[config.mk]
export PLATFORM = asap7
export DESIGN_NAME = mux_rr_arbiter
export DESIGN_NICKNAME = d
export VERILOG_FILES = /design/src/rtl/mux_rr_arbiter_pkg.sv /design/src/rtl/mux_rr_arbiter_mux.sv /design/src/rtl/mux_rr_arbiter.sv
export SDC_FILE = /design/constraint.sdc
export NUM_CORES = 1
export LEC_CHECK = 0
export BUFFER_PORTS_ARGS = -buffer_cell BUFx2_ASAP7_75t_R
export CAP_MARGIN = 20
export CELL_PAD_IN_SITES_DETAIL_PLACEMENT = 1
export CELL_PAD_IN_SITES_GLOBAL_PLACEMENT = 2
export CORE_UTILIZATION = 35
export CORNER = BC
export DETAILED_ROUTE_END_ITERATION = 12
export PLACE_DENSITY = 0.89
export SYNTH_ARGS = -nofsm -noshare
export SYNTH_HDL_FRONTEND = slang
export SYNTH_SLANG_ARGS = --single-unit
[constraint.sdc]
# times in ps, capacitances in fF
create_clock -name clk -period 360 [get_ports clk]
set_input_delay 108 -clock clk [delete_from_list [all_inputs] [get_ports clk]]
set_output_delay 108 -clock clk [all_outputs]
set_load 2 [all_outputs]
[src/rtl/mux_rr_arbiter_pkg.sv]
// Shared types and helpers for the round-robin mux arbiter.
package mux_rr_arbiter_pkg;

   localparam int unsigned MAX_SEL_WIDTH = 8;
   localparam int unsigned MAX_N         = 2 ** MAX_SEL_WIDTH;

   typedef enum logic {
      IDLE = 1'b0,
      BUSY = 1'b1
   } state_t;

   typedef struct packed {
      logic                     found;
      logic [MAX_SEL_WIDTH-1:0] idx;
   } pick_t;

   // Width needed to count 0..v-1, never less than one bit.
   function automatic int unsigned clog2(input int unsigned v);
      int unsigned w;
      w = 1;
      while ((w < 31) && ((32'd1 << w) < v)) w++;
      return w;
   endfunction

   // First requester found scanning ptr, ptr+1, ... modulo n.
   function automatic pick_t rr_pick(input logic [MAX_N-1:0]         req,
                                     input logic [MAX_SEL_WIDTH-1:0] ptr,
                                     input int unsigned              n);
      pick_t                    p;
      logic [MAX_SEL_WIDTH-1:0] idx;
      p = '0;
      for (int unsigned k = 0; k < MAX_N; k++) begin
         if (k < n) begin
            idx = MAX_SEL_WIDTH'((32'(ptr) + k) % n);
            if (!p.found && req[idx]) begin
               p.found = 1'b1;
               p.idx   = idx;
            end
         end
      end
      return p;
   endfunction

endpackage

[src/rtl/mux_rr_arbiter_mux.sv]
// Parameterized N:1 single-bit mux.
module mux #(
   parameter int unsigned sel_width = 3
) (
   input  logic [(2**sel_width)-1:0] in,
   input  logic [sel_width-1:0]      sel,
   output logic                      out
);

   assign out = in[sel];

endmodule

[src/rtl/mux_rr_arbiter.sv]
// Round-robin arbiter owning the select of a shared N:1 bit mux.
module mux_rr_arbiter
   import mux_rr_arbiter_pkg::*;
#(
   parameter int unsigned sel_width = 3,
   parameter int unsigned hold_max  = 16
) (
   input  logic                      clk,
   input  logic                      rst,
   input  logic [(2**sel_width)-1:0] req,
   input  logic [(2**sel_width)-1:0] in,
   output logic [(2**sel_width)-1:0] gnt,
   output logic [sel_width-1:0]      sel,
   output logic                      valid,
   output logic                      out,
   output logic                      timeout
);

   localparam int unsigned n      = 2 ** sel_width;
   localparam int unsigned hcnt_w = clog2(hold_max);

   state_t               state_q, state_d;
   logic [sel_width-1:0] ptr_q, ptr_d;
   logic [hcnt_w-1:0]    hcnt_q, hcnt_d;
   logic [sel_width-1:0] sel_d;
   logic [n-1:0]         gnt_d;
   logic                 valid_d;
   logic                 timeout_d;
   logic [sel_width-1:0] next_ptr;
   logic                 expired;
   logic                 release_now;
   pick_t                pick_idle;
   pick_t                pick_rot;
   logic                 mux_bit;

   // State and output registers; synchronous reset clears any grant.
   always_ff @(posedge clk) begin
      if (rst) begin
         state_q <= IDLE;
         ptr_q   <= '0;
         hcnt_q  <= '0;
         sel     <= '0;
         gnt     <= '0;
         valid   <= 1'b0;
         timeout <= 1'b0;
      end else begin
         state_q <= state_d;
         ptr_q   <= ptr_d;
         hcnt_q  <= hcnt_d;
         sel     <= sel_d;
         gnt     <= gnt_d;
         valid   <= valid_d;
         timeout <= timeout_d;
      end
   end

   // Next-state: grant from idle, or release/rotate/regrant while busy.
   always_comb begin
      state_d     = state_q;
      ptr_d       = ptr_q;
      hcnt_d      = hcnt_q;
      sel_d       = sel;
      timeout_d   = 1'b0;
      next_ptr    = sel + sel_width'(1);
      expired     = (hcnt_q == hcnt_w'(hold_max - 1));
      release_now = !req[sel] || expired;
      pick_idle   = rr_pick(MAX_N'(req), MAX_SEL_WIDTH'(ptr_q), n);
      pick_rot    = rr_pick(MAX_N'(req), MAX_SEL_WIDTH'(next_ptr), n);

      case (state_q)
         IDLE: begin
            if (pick_idle.found) begin
               state_d = BUSY;
               sel_d   = sel_width'(pick_idle.idx);
               hcnt_d  = '0;
            end
         end
         BUSY: begin
            if (release_now) begin
               ptr_d     = next_ptr;
               timeout_d = req[sel] && expired;
               hcnt_d    = '0;
               if (pick_rot.found) begin
                  sel_d = sel_width'(pick_rot.idx);
               end else begin
                  state_d = IDLE;
               end
            end else begin
               hcnt_d = hcnt_q + hcnt_w'(1);
            end
         end
         default: state_d = IDLE;
      endcase

      valid_d = (state_d == BUSY);
      gnt_d   = valid_d ? (n'(1) << sel_d) : '0;
   end

   mux #(.sel_width(sel_width)) u_mux (
      .in  (in),
      .sel (sel),
      .out (mux_bit)
   );

   assign out = valid & mux_bit;

endmodule

==> flow_summary.toml, run 1 <==
[synth]
yosys.cell_types.count = 38
yosys-top-cells-area = "DFFHQNx1 15%, OA211x2 14%, NAND2x1 6.6%"
largest_area_contributor_in_the_netlist = "DFFHQNx1"
synth_cells = 349
post-synth-top-area-fraction_pct = 14.59
ys.flop_type = "DFFHQNx1"
postSynthNetCount = 367
synthesis.area_per_instance_um2 = 0.1145
yosysSeqAreaShare_pct = 14.59
synthesized_flop_and_latch_total = 20
synth_area_um2 = 39.96
synthArstFlopShare_pct = 0
yosys_warnings = 1

[clocking]
h-tree-depth = 1
worstSkewPairLatency_ps = 39
clock_tree_from_tritoncts = "done"
max-clock-path-buffers = 2
cts_hold_buffers = 0
cts_inserted_buffers = 3
post-cts-setup-buffer-count = 0
cts_resized = 0
cts.root.buffer_cell = "BUFx4"
sinks_on_the_clock_net = 20
cts.reportedPaths.clkPinSlew_ps = 17

[setup_path]
r2r_setup_slack_ps = 29
regToRegEndpoint = "gnt[7]"
setup.worst_path.start_class = "register"
timing.rr.start = "ptr_q[1]"
r2r_cells = 9
timing.critical_path.fanout_max = 11
setup.worst_path.class = "register to output port"
worst_ep_arrival_time_ps = 243
timing.critical_path.to_type = "output port"
cp_data_required_time_ps = 252

[sta]
final.setup.tns_ps = 0
final_period_minus_worst_setup_slack_ps = 350.6
final-setup-viol-count = 0
fmax_ghz = 2.852
final_min_period_over_clock_period_pct = 97.40
maxSlewViolCount = 0
unrepaired_setup_endpoints_after_global_routing = "no"
relSlewSlack_pct = 74.61
count_of_final_hold_check_violations = 0
fin_worst_skew_ps = 1.945
timing_worst_slew_pin_value_ps = 81.24

[global_route]
track_usage_pct = 7.306
grt_first_pass_wirelength_mm = 1.582
grt_max_degree = 34
global_route.overflow_total = 0
first_global_vias = 3354

[place]
hpwl_um = 822
placedInstanceArea_um2 = 46.19
place.gp.congestion = 0.5663
portBuffers = 31

[detailed_routing]
avgViaCountPerCell = 7.220
drcViolationCount = 0
postRouteWirelength_um = 987
drt.antenna.violating_nets = 0
drt_first_pass_iters = 4
detail_route.wl_per_cell_um = 2.052
drt-initial-drc-count = 106
dr_vias = 3473

[hold_path]
holdCritPathClass = "register to register"
worst_hold_startpoint = "hcnt_q[3]"
worst_hold_path.endpoint = "hcnt_q[3]"
whs_path_depth = 2

[finish]
layout_area_overhead_pct = 16.64
n_fill_cell = 759
drive_above_1_share_pct = 53.60
final-seq-area_um2 = 5.832
design_area_um2 = 46.61
antenna_cells_inserted = 0
multi_input_logic_area_um2 = 30.53
num-nets-final = 422

[power_and_ir_drop]
leakagePower_uw = 0.03119
powerDensity_nw_per_um2 = 32170
p_total_uw = 1500
vdd.ir_drop.worst_mv = 10.79

[die]
io_pins = 32
die_area_um2 = 160.9
core_area_um2 = 112.0
die_height_um = 12.69
start_util_pct = 35.68
die-width_um = 12.69
placementRows = 39

[run_status]
run_status = "finished clean"

[job]
max_cap_viols = 0
-- cell families (layout without fill, tap and decap cells) --
| logic type | after synthesis | in the layout | synth area share [%] |
|---|---|---|---|
| AOI/OAI and AO/OA | 122 | 122 | 37.91 |
| xor gates and xnor gates | 13 | 13 | 5.217 |
| buffers and inverters | 56 | 110 | 9.157 |
| DFF | 20 | 20 | 14.59 |
| and+or+nand+nor | 138 | 138 | 33.13 |
-- placed cells by master (no fill, tap or decap), types with 4 or more instances in the layout --
cell type and n:
NOR2x1 9, AO32x1 4, AO211x2 7, NAND2x2 4
OR2x2 10, NAND2x1 29, BUFx2 31, AOI21x1 6
AND4x2 5, OAI21x1 6, AO21x1 20, AO221x1 5
AND2x2 24, OA211x2 48, DFFHQNx1 20, AND4x1 7
OR4x1 6, INVx1 27, NOR3x1 7, AND3x1 6
OR3x1 25, BUFx3 42, OA21x2 10, AO22x1 5
XNOR2x2 10, INVx2 5
-- worst max-delay path: stages (launching register included) --
cell and delay [ps]:
DFFHQNx1 45, BUFx3 24, INVx1 30, OA211x2 30, AO21x1 16, OR2x2 15
OA211x2 25, BUFx2 16
-- per-stage QoR --
| step | setup slack (ps) | hold slack [ps] | cells | utilization (%) |
|---|---|---|---|---|
| after CTS | 9.325 | 46.62 | 481 | 41.61 |
| after floorplan | 0.3421 | 44.21 | 349 | - |
| after global placement | 1.896 | 45.43 | 477 | 41.23 |
| after global routing | 1.622 | 49.24 | 481 | 41.61 |
| after detailed placement | 0.2802 | 46.39 | 477 | 41.23 |
| final | 9.364 | 47.03 | 481 | 41.61 |
-- final cells by class --
cell class	count	share of cell area, %
Clock buffer	4	0.9071
Inverter	32	3.159
Multi-Input combinational cell	273	65.50
Sequential cell	20	12.51
Tap cell	78	4.880
Timing Repair Buffer	74	13.04
-- Yosys cell counts, types with 9 or more instances --
cell type,instances
BUFx2,12
OR3x1,25
XNOR2x2,10
INVx1,29
OA21x2,10
DFFHQNx1,20
BUFx3,9
NAND2x1,30
AND2x2,24
AO21x1,20
NOR2x1,9
OA211x2,48
OR2x2,10
-- report_power, final --
| part | total [uW] | switching [uW] | internal [uW] |
|---|---|---|---|
| Sequential | 164 | 32.8 | 132 |
| Combinational | 1280 | 615 | 668 |
| Clock | 52.1 | 25.4 | 26.7 |
| Total | 1500 | 673 | 827 |
-- registers in the layout, indices dropped and copies added, names as in the netlist --
signal and cells:
gnt 8, hcnt_q 4, ptr_q 3, sel 3, state_q 1, timeout 1
-- worst max-delay path by stage --
stage | startpoint | end
2_1_floorplan | req[7] | gnt[6]
3_3_place_gp | req[7] | gnt[7]
3_5_place_dp | req[1] | gnt[2]
4_1_cts | sel[0] | out
5_1_grt | sel[0] | out
6_report | sel[0] | out
-- metal layers --
metal	global-route usage (%)	wire (um)	up-vias
M7	0	0	-
M6	0	0	0
M5	1.217	18	0
M4	0.7117	54	24
M3	16.69	528	146
M2	16.23	387	1909
M1	-	-	1394
No activity file was read; power rests on OpenSTA's default activity.
==> run 2: changes to the inputs <==
--- a/config.mk
+++ b/config.mk
@@ -5,14 +5,15 @@
 export SDC_FILE = /design/constraint.sdc
 export NUM_CORES = 1
 export LEC_CHECK = 0
-export BUFFER_PORTS_ARGS = -buffer_cell BUFx2_ASAP7_75t_R
 export CAP_MARGIN = 20
 export CELL_PAD_IN_SITES_DETAIL_PLACEMENT = 1
 export CELL_PAD_IN_SITES_GLOBAL_PLACEMENT = 2
-export CORE_UTILIZATION = 35
+export CORE_UTILIZATION = 37
 export CORNER = BC
 export DETAILED_ROUTE_END_ITERATION = 12
-export PLACE_DENSITY = 0.89
+export DONT_BUFFER_PORTS = 1
+export PLACE_DENSITY = 0.88
 export SYNTH_ARGS = -nofsm -noshare
 export SYNTH_HDL_FRONTEND = slang
 export SYNTH_SLANG_ARGS = --single-unit
+export TNS_END_PERCENT = 100
==> flow_summary.toml, run 2 (synthesized netlist as in run 1, its figures left out) <==
[run_status]
run_status = "finished clean"

[power_and_ir_drop]
vdd.ir_drop.worst_mv = 8.871
p_total_uw = 1380
powerDensity_nw_per_um2 = 32960
leakagePower_uw = 0.02722

[finish]
final_cell_mix = "48 x OA211x2, 29 x NAND2x1, 27 x INVx1, 25 x OR3x1, 24 x AND2x2"
n_fill_cell = 694
mostFrequentLayoutCell = "OA211x2"
layout_area_overhead_pct = 4.779
leading_registers_by_flop_count = "gnt x8, hcnt_q x4"
largest_register_ffs = 8
antenna_cells_inserted = 0
largest-register = "gnt"
num-nets-final = 364
drive_above_1_share_pct = 46.09
design_area_um2 = 41.87

[setup_path]
critical_path.startpoint = "sel[0]"
regToRegEndpoint = "gnt[6]"
setup.worst_path.start_class = "register"
timing.critical_path.to_type = "output port"
setup.worst_path.class = "register to output port"
cp_data_required_time_ps = 252
timing.critical_path.fanout_max = 10
worst_ep_arrival_time_ps = 244
timing.rr.start = "ptr_q[0]"
r2r_setup_slack_ps = 22
r2r_cells = 9

[detailed_routing]
drt-initial-drc-count = 96
postRouteWirelength_um = 932
drt.antenna.violating_nets = 0
avgViaCountPerCell = 7.679
drt_first_pass_iters = 4
detail_route.wl_per_cell_um = 2.214
drcViolationCount = 0
dr_vias = 3233

[clocking]
worstSkewPairLatency_ps = 35
clock_tree_from_tritoncts = "done"
cts.root.buffer_cell = "BUFx2"
cts_inserted_buffers = 3
post-cts-setup-buffer-count = 0
cts.reportedPaths.clkPinSlew_ps = 27
h-tree-depth = 1
max-clock-path-buffers = 2
sinks_on_the_clock_net = 20

[global_route]
global_route.overflow_total = 0
grt_first_pass_wirelength_mm = 1.476
first_global_vias = 3082
track_usage_pct = 7.387
grt_max_degree = 32

[sta]
maxSlewViolCount = 0
fin_worst_skew_ps = 2.657
count_of_final_hold_check_violations = 0
final.setup.worst_slack_ps = 8.288
final-setup-viol-count = 0
final.setup.tns_ps = 0
timing_worst_slew_pin_value_ps = 79.60
fmax_ghz = 2.843
final_period_minus_worst_setup_slack_ps = 351.7
final_min_period_over_clock_period_pct = 97.70
relSlewSlack_pct = 75.13
unrepaired_setup_endpoints_after_global_routing = "no"

[die]
start_util_pct = 37.77
placementRows = 38
die-width_um = 12.39
io_pins = 32
die_area_um2 = 153.6
core_area_um2 = 105.8
die_height_um = 12.39

[hold_path]
worst_hold_startpoint = "hcnt_q[3]"
holdCritPathClass = "register to register"
whs_path_depth = 2
worst_hold_path.endpoint = "hcnt_q[3]"

[job]
max_cap_viols = 0

[place]
placedInstanceArea_um2 = 41.57
hpwl_um = 752.6
portBuffers = 0
place.gp.congestion = 0.5775
place_ws_ps = 10.77
-- run 2: worst max path at each step --
stage | cells after the start | slack (ps) | end
floorplan | 11 | 0.3 | gnt[6]
global placement | 9 | 11 | gnt[7]
detailed placement | 9 | 11 | gnt[7]
CTS | 7 | 0.9 | out
global route | 7 | 0.9 | out
finish | 7 | 8 | out
-- run 2: repair_timing --
item                                    in CTS  in global routing
hold buffers                                 0                  0
endpoints found under the setup margin       0                  1
endpoints found under the hold margin        0                  0
resized for setup                            0                  1
-- run 2: cell type report --
cell class                      instances  area [um^2]  share of cell area (%)
Clock inverter                          1      0.07290                  0.1741
Sequential cell                        20        5.847                   13.96
Inverter                               32        1.473                   3.517
Tap cell                               76        2.216                   5.292
Timing Repair Buffer                   16        1.516                   3.621
Clock buffer                            3       0.2187                  0.5223
Multi-Input combinational cell        273        30.53                   72.91
-- run 2: metal layers --
layer | vias up | routed length [um] | track usage, %
M5 | 0 | 29 | 1.878
M1 | 1278 | - | -
M7 | - | 0 | 0
M3 | 148 | 451 | 15.48
M6 | 0 | 0 | 0
M2 | 1780 | 370 | 16.68
M4 | 27 | 80 | 1.737
-- run 2: critical path, stage by stage (launching register included) --
cell	delay (ps)
DFFHQNx2	62
BUFx3	22
BUFx3	18
OR2x2	18
OA211x2	24
AO21x1	16
OR2x2	15
OA211x2	28
-- run 2: stage by stage --
| step | util [%] | std cells | hold slack (ps) |
|---|---|---|---|
| 6_report | 39.57 | 421 | 46.32 |
| 5_1_grt | 39.57 | 421 | 48.46 |
| 4_1_cts | 39.56 | 421 | 46.49 |
| 3_5_place_dp | 39.28 | 417 | 45.87 |
| 3_3_place_gp | 39.28 | 417 | 45.21 |
| 2_1_floorplan | - | 349 | 44.21 |
-- run 2: where the power goes --
part / internal [uW] / total (uW) / switching [uW]
combinational: 590 / 1180 / 590
clock: 13.0 / 40.5 / 27.6
sequential: 132 / 160 / 27.8
total: 735 / 1380 / 646
==> run 3: changes to the inputs <==
--- a/config.mk
+++ b/config.mk
@@ -5,6 +5,7 @@
 export SDC_FILE = /design/constraint.sdc
 export NUM_CORES = 1
 export LEC_CHECK = 0
+export ABC_AREA = 1
 export CAP_MARGIN = 20
 export CELL_PAD_IN_SITES_DETAIL_PLACEMENT = 1
 export CELL_PAD_IN_SITES_GLOBAL_PLACEMENT = 2
@@ -12,7 +13,7 @@
 export CORNER = BC
 export DETAILED_ROUTE_END_ITERATION = 12
 export DONT_BUFFER_PORTS = 1
-export PLACE_DENSITY = 0.88
+export PLACE_DENSITY = 0.89
 export SYNTH_ARGS = -nofsm -noshare
 export SYNTH_HDL_FRONTEND = slang
 export SYNTH_SLANG_ARGS = --single-unit
==> flow_summary.toml, run 3 <==
[clocking]
worstSkewPairLatency_ps = 39
max-clock-path-buffers = 2
cts_hold_buffers = 0
sinks_on_the_clock_net = 20
cts.root.buffer_cell = "BUFx4"
clock_tree_from_tritoncts = "done"
post-cts-setup-buffer-count = 0
cts_inserted_buffers = 3
h-tree-depth = 1
cts.reportedPaths.clkPinSlew_ps = 17

[finish]
largest_register_ffs = 8
antenna_cells_inserted = 0
final_cell_mix = "93 x NAND2x1, 61 x NOR2x1, 49 x OAI21x1, 45 x INVx1, 44 x AOI21x1"
num-nets-final = 456
design_area_um2 = 49.67
drive_above_1_share_pct = 18.76
largest-register = "gnt"
leading_registers_by_flop_count = "gnt x8, hcnt_q x4"
layout_area_overhead_pct = 3.777
mostFrequentLayoutCell = "NAND2x1"

[sta]
final_min_period_over_clock_period_pct = 94.08
fin_worst_skew_ps = 1.700
timing_worst_slew_pin_value_ps = 80.20
fin_hold_ws_ps = 50.75
fmax_ghz = 2.952
final_period_minus_worst_setup_slack_ps = 338.7
final.setup.tns_ps = 0
final-setup-viol-count = 0
relSlewSlack_pct = 74.94
unrepaired_setup_endpoints_after_global_routing = "no"
maxSlewViolCount = 0
count_of_final_hold_check_violations = 0

[setup_path]
stages_on_worst_setup_path = 14
regToRegEndpoint = "gnt[5]"
cp_data_required_time_ps = 389
setup.worst_path.start_class = "register"
critical-path-top-cell-by-count = "NAND2x2"
critical_path.slowest_cell = "DFFHQNx1"
cpPeakStageDelay_ps = 71
crit_buf_inv = 1
setup.worst_path.class = "register to register"
timing.rr.start = "sel[2]"
r2r_cells = 14
worst_ep_arrival_time_ps = 368
timing.critical_path.to_type = "register"
critical_path.cell_chain = "INVx2 -> NAND2x2 -> NAND2x2 -> AOI21x1 -> NOR2x2 -> NAND2x2 -> NOR3x2 -> NAND3x2 -> NOR3x2 -> NAND2x2 -> NAND2x1 -> NOR2x1 -> NOR2x2 -> NOR3x1"
r2r_setup_slack_ps = 21
cpLargestDelayFamily = "simple AND/OR/NAND/NOR gates"
timing.critical_path.fanout_max = 9

[die]
die_area_um2 = 178.9
start_util_pct = 38.13
placementRows = 41
core_area_um2 = 125.5
die-width_um = 13.37
io_pins = 32
die_height_um = 13.37

[synth]
synth_most_common_cell = "NAND2x1"
synth_area_um2 = 47.87
synthesized_flop_and_latch_total = 20
synth_comb_area_leader = "simple AND/OR/NAND/NOR gates"
yosys-top-cells-area = "NAND2x1 17%, DFFHQNx1 12%, OAI21x1 12%"
yosys.cell_types.count = 34
synth_xor_area_share_pct = 3.381
yosys_warnings = 1
postSynthNetCount = 456
synthesis.area_per_instance_um2 = 0.1093
yosysSeqAreaShare_pct = 12.18
synth-compound-area-share_pct = 28.72
largest_area_contributor_in_the_netlist = "NAND2x1"
post-synth-top-area-fraction_pct = 17.00
synth-simple-area-share_pct = 46.39
synthArstFlopShare_pct = 0
synth_cells = 438
ys.flop_type = "DFFHQNx1"
synth_adder_area_share_pct = 0
synth_common_cells = "93 x NAND2x1, 61 x NOR2x1, 49 x OAI21x1, 45 x INVx1, 44 x AOI21x1"

[place]
hpwl_um = 869.8
portBuffers = 0
place.gp.congestion = 0.5325
placedInstanceArea_um2 = 49.25

[detailed_routing]
postRouteWirelength_um = 980
detail_route.wl_per_cell_um = 1.888
drt_first_pass_iters = 3
dr_vias = 3350
avgViaCountPerCell = 6.455
drcViolationCount = 0
drt-initial-drc-count = 53
drt.antenna.violating_nets = 0

[hold_path]
worst_hold_startpoint = "hcnt_q[1]"
holdCritPathClass = "register to register"
worst_hold_path.endpoint = "hcnt_q[1]"
whs_path_depth = 2

[global_route]
track_usage_pct = 7.052
global_route.overflow_total = 0
grt_first_pass_wirelength_mm = 1.658
grt_max_degree = 17
first_global_vias = 3437

[job]
max_cap_viols = 0

[run_status]
run_status = "finished clean"
==> run 3: changes by cell type in the layout (fill, tap and decap cells not counted), sizes merged, moves of 9 or more <==
cell   before  now
NAND2      33   99
AND2       25   16
AND4       12    0
NOR2        9   67
NOR3        7   16
OA211      48    6
AO21       20   10
INV        33   52
OR3        27    0
OAI21       6   49
AOI21       6   44
==> run 3: cell type report <==
| type | instances | area (um^2) |
|---|---|---|
| Multi-Input combinational cell | 350 | 37.56 |
| Sequential cell | 20 | 5.847 |
| Inverter | 52 | 2.435 |
| Tap cell | 82 | 2.391 |
| Clock buffer | 4 | 0.4228 |
| Fill cell | 844 | 75.86 |
| Timing Repair Buffer | 11 | 1.021 |
==> run 3: through the flow <==
| stage | std cells | setup slack, ps | utilization [%] |
|---|---|---|---|
| floorplan | 438 | 34.67 | - |
| global placement | 515 | 10.09 | 39.23 |
| detailed placement | 515 | 6.632 | 39.23 |
| CTS | 519 | 4.501 | 39.57 |
| global route | 519 | 0.7500 | 39.57 |
| finish | 519 | 21.30 | 39.57 |
==> run 3: metal layers <==
| layer | share of wire, % | track usage, % | wire length (um) | vias up |
|---|---|---|---|---|
| M7 | 0 | 0 | 0 | - |
| M6 | 0 | 0 | 0 | 0 |
| M5 | 1.8 | 1.095 | 18 | 0 |
| M4 | 5.4 | 1.271 | 53 | 17 |
| M3 | 51 | 15.07 | 496 | 119 |
| M2 | 42 | 16.50 | 412 | 1803 |
| M1 | - | - | - | 1411 |
==> run 3: what timing repair did <==
| action | 4_1_cts | 5_1_grt |
|---|---|---|
| endpoints found under the hold margin | 0 | 0 |
| resized for setup | 0 | 2 |
| endpoints found under the setup margin | 0 | 9 |
==> run 3: worst max path at each step <==
stage / from / end / slack (ps)
after floorplan: req[0] / gnt[0] / 35
after global placement: sel[1] / gnt[0] / 10
after detailed placement: sel[1] / gnt[4] / 7
after CTS: sel[1] / gnt[5] / 5
after global routing: sel[2] / gnt[5] / 0.7
final: sel[2] / gnt[5] / 21
==> run 3: logic make-up (layout without fill, tap and decap cells) <==
group                     count (synthesis)  count (layout)
buffers and inverters                    68              67
DFF                                      20              20
and+or+nand+nor                         219             219
xor gates and xnor gates                 10              10
AOI/OAI and AO/OA                       121             121
==> run 3: worst register-to-register path: cells and delay by family (launching register included) <==
kind	cells	stage delay, ps
AOI/OAI and AO/OA	1	19
buffers and inverters	1	33
DFF	1	71
and+or+nand+nor	12	206
Power of run 3 is not shown: default switching activity piles up to over one toggle a cycle in this logic, so the estimate is an artifact.
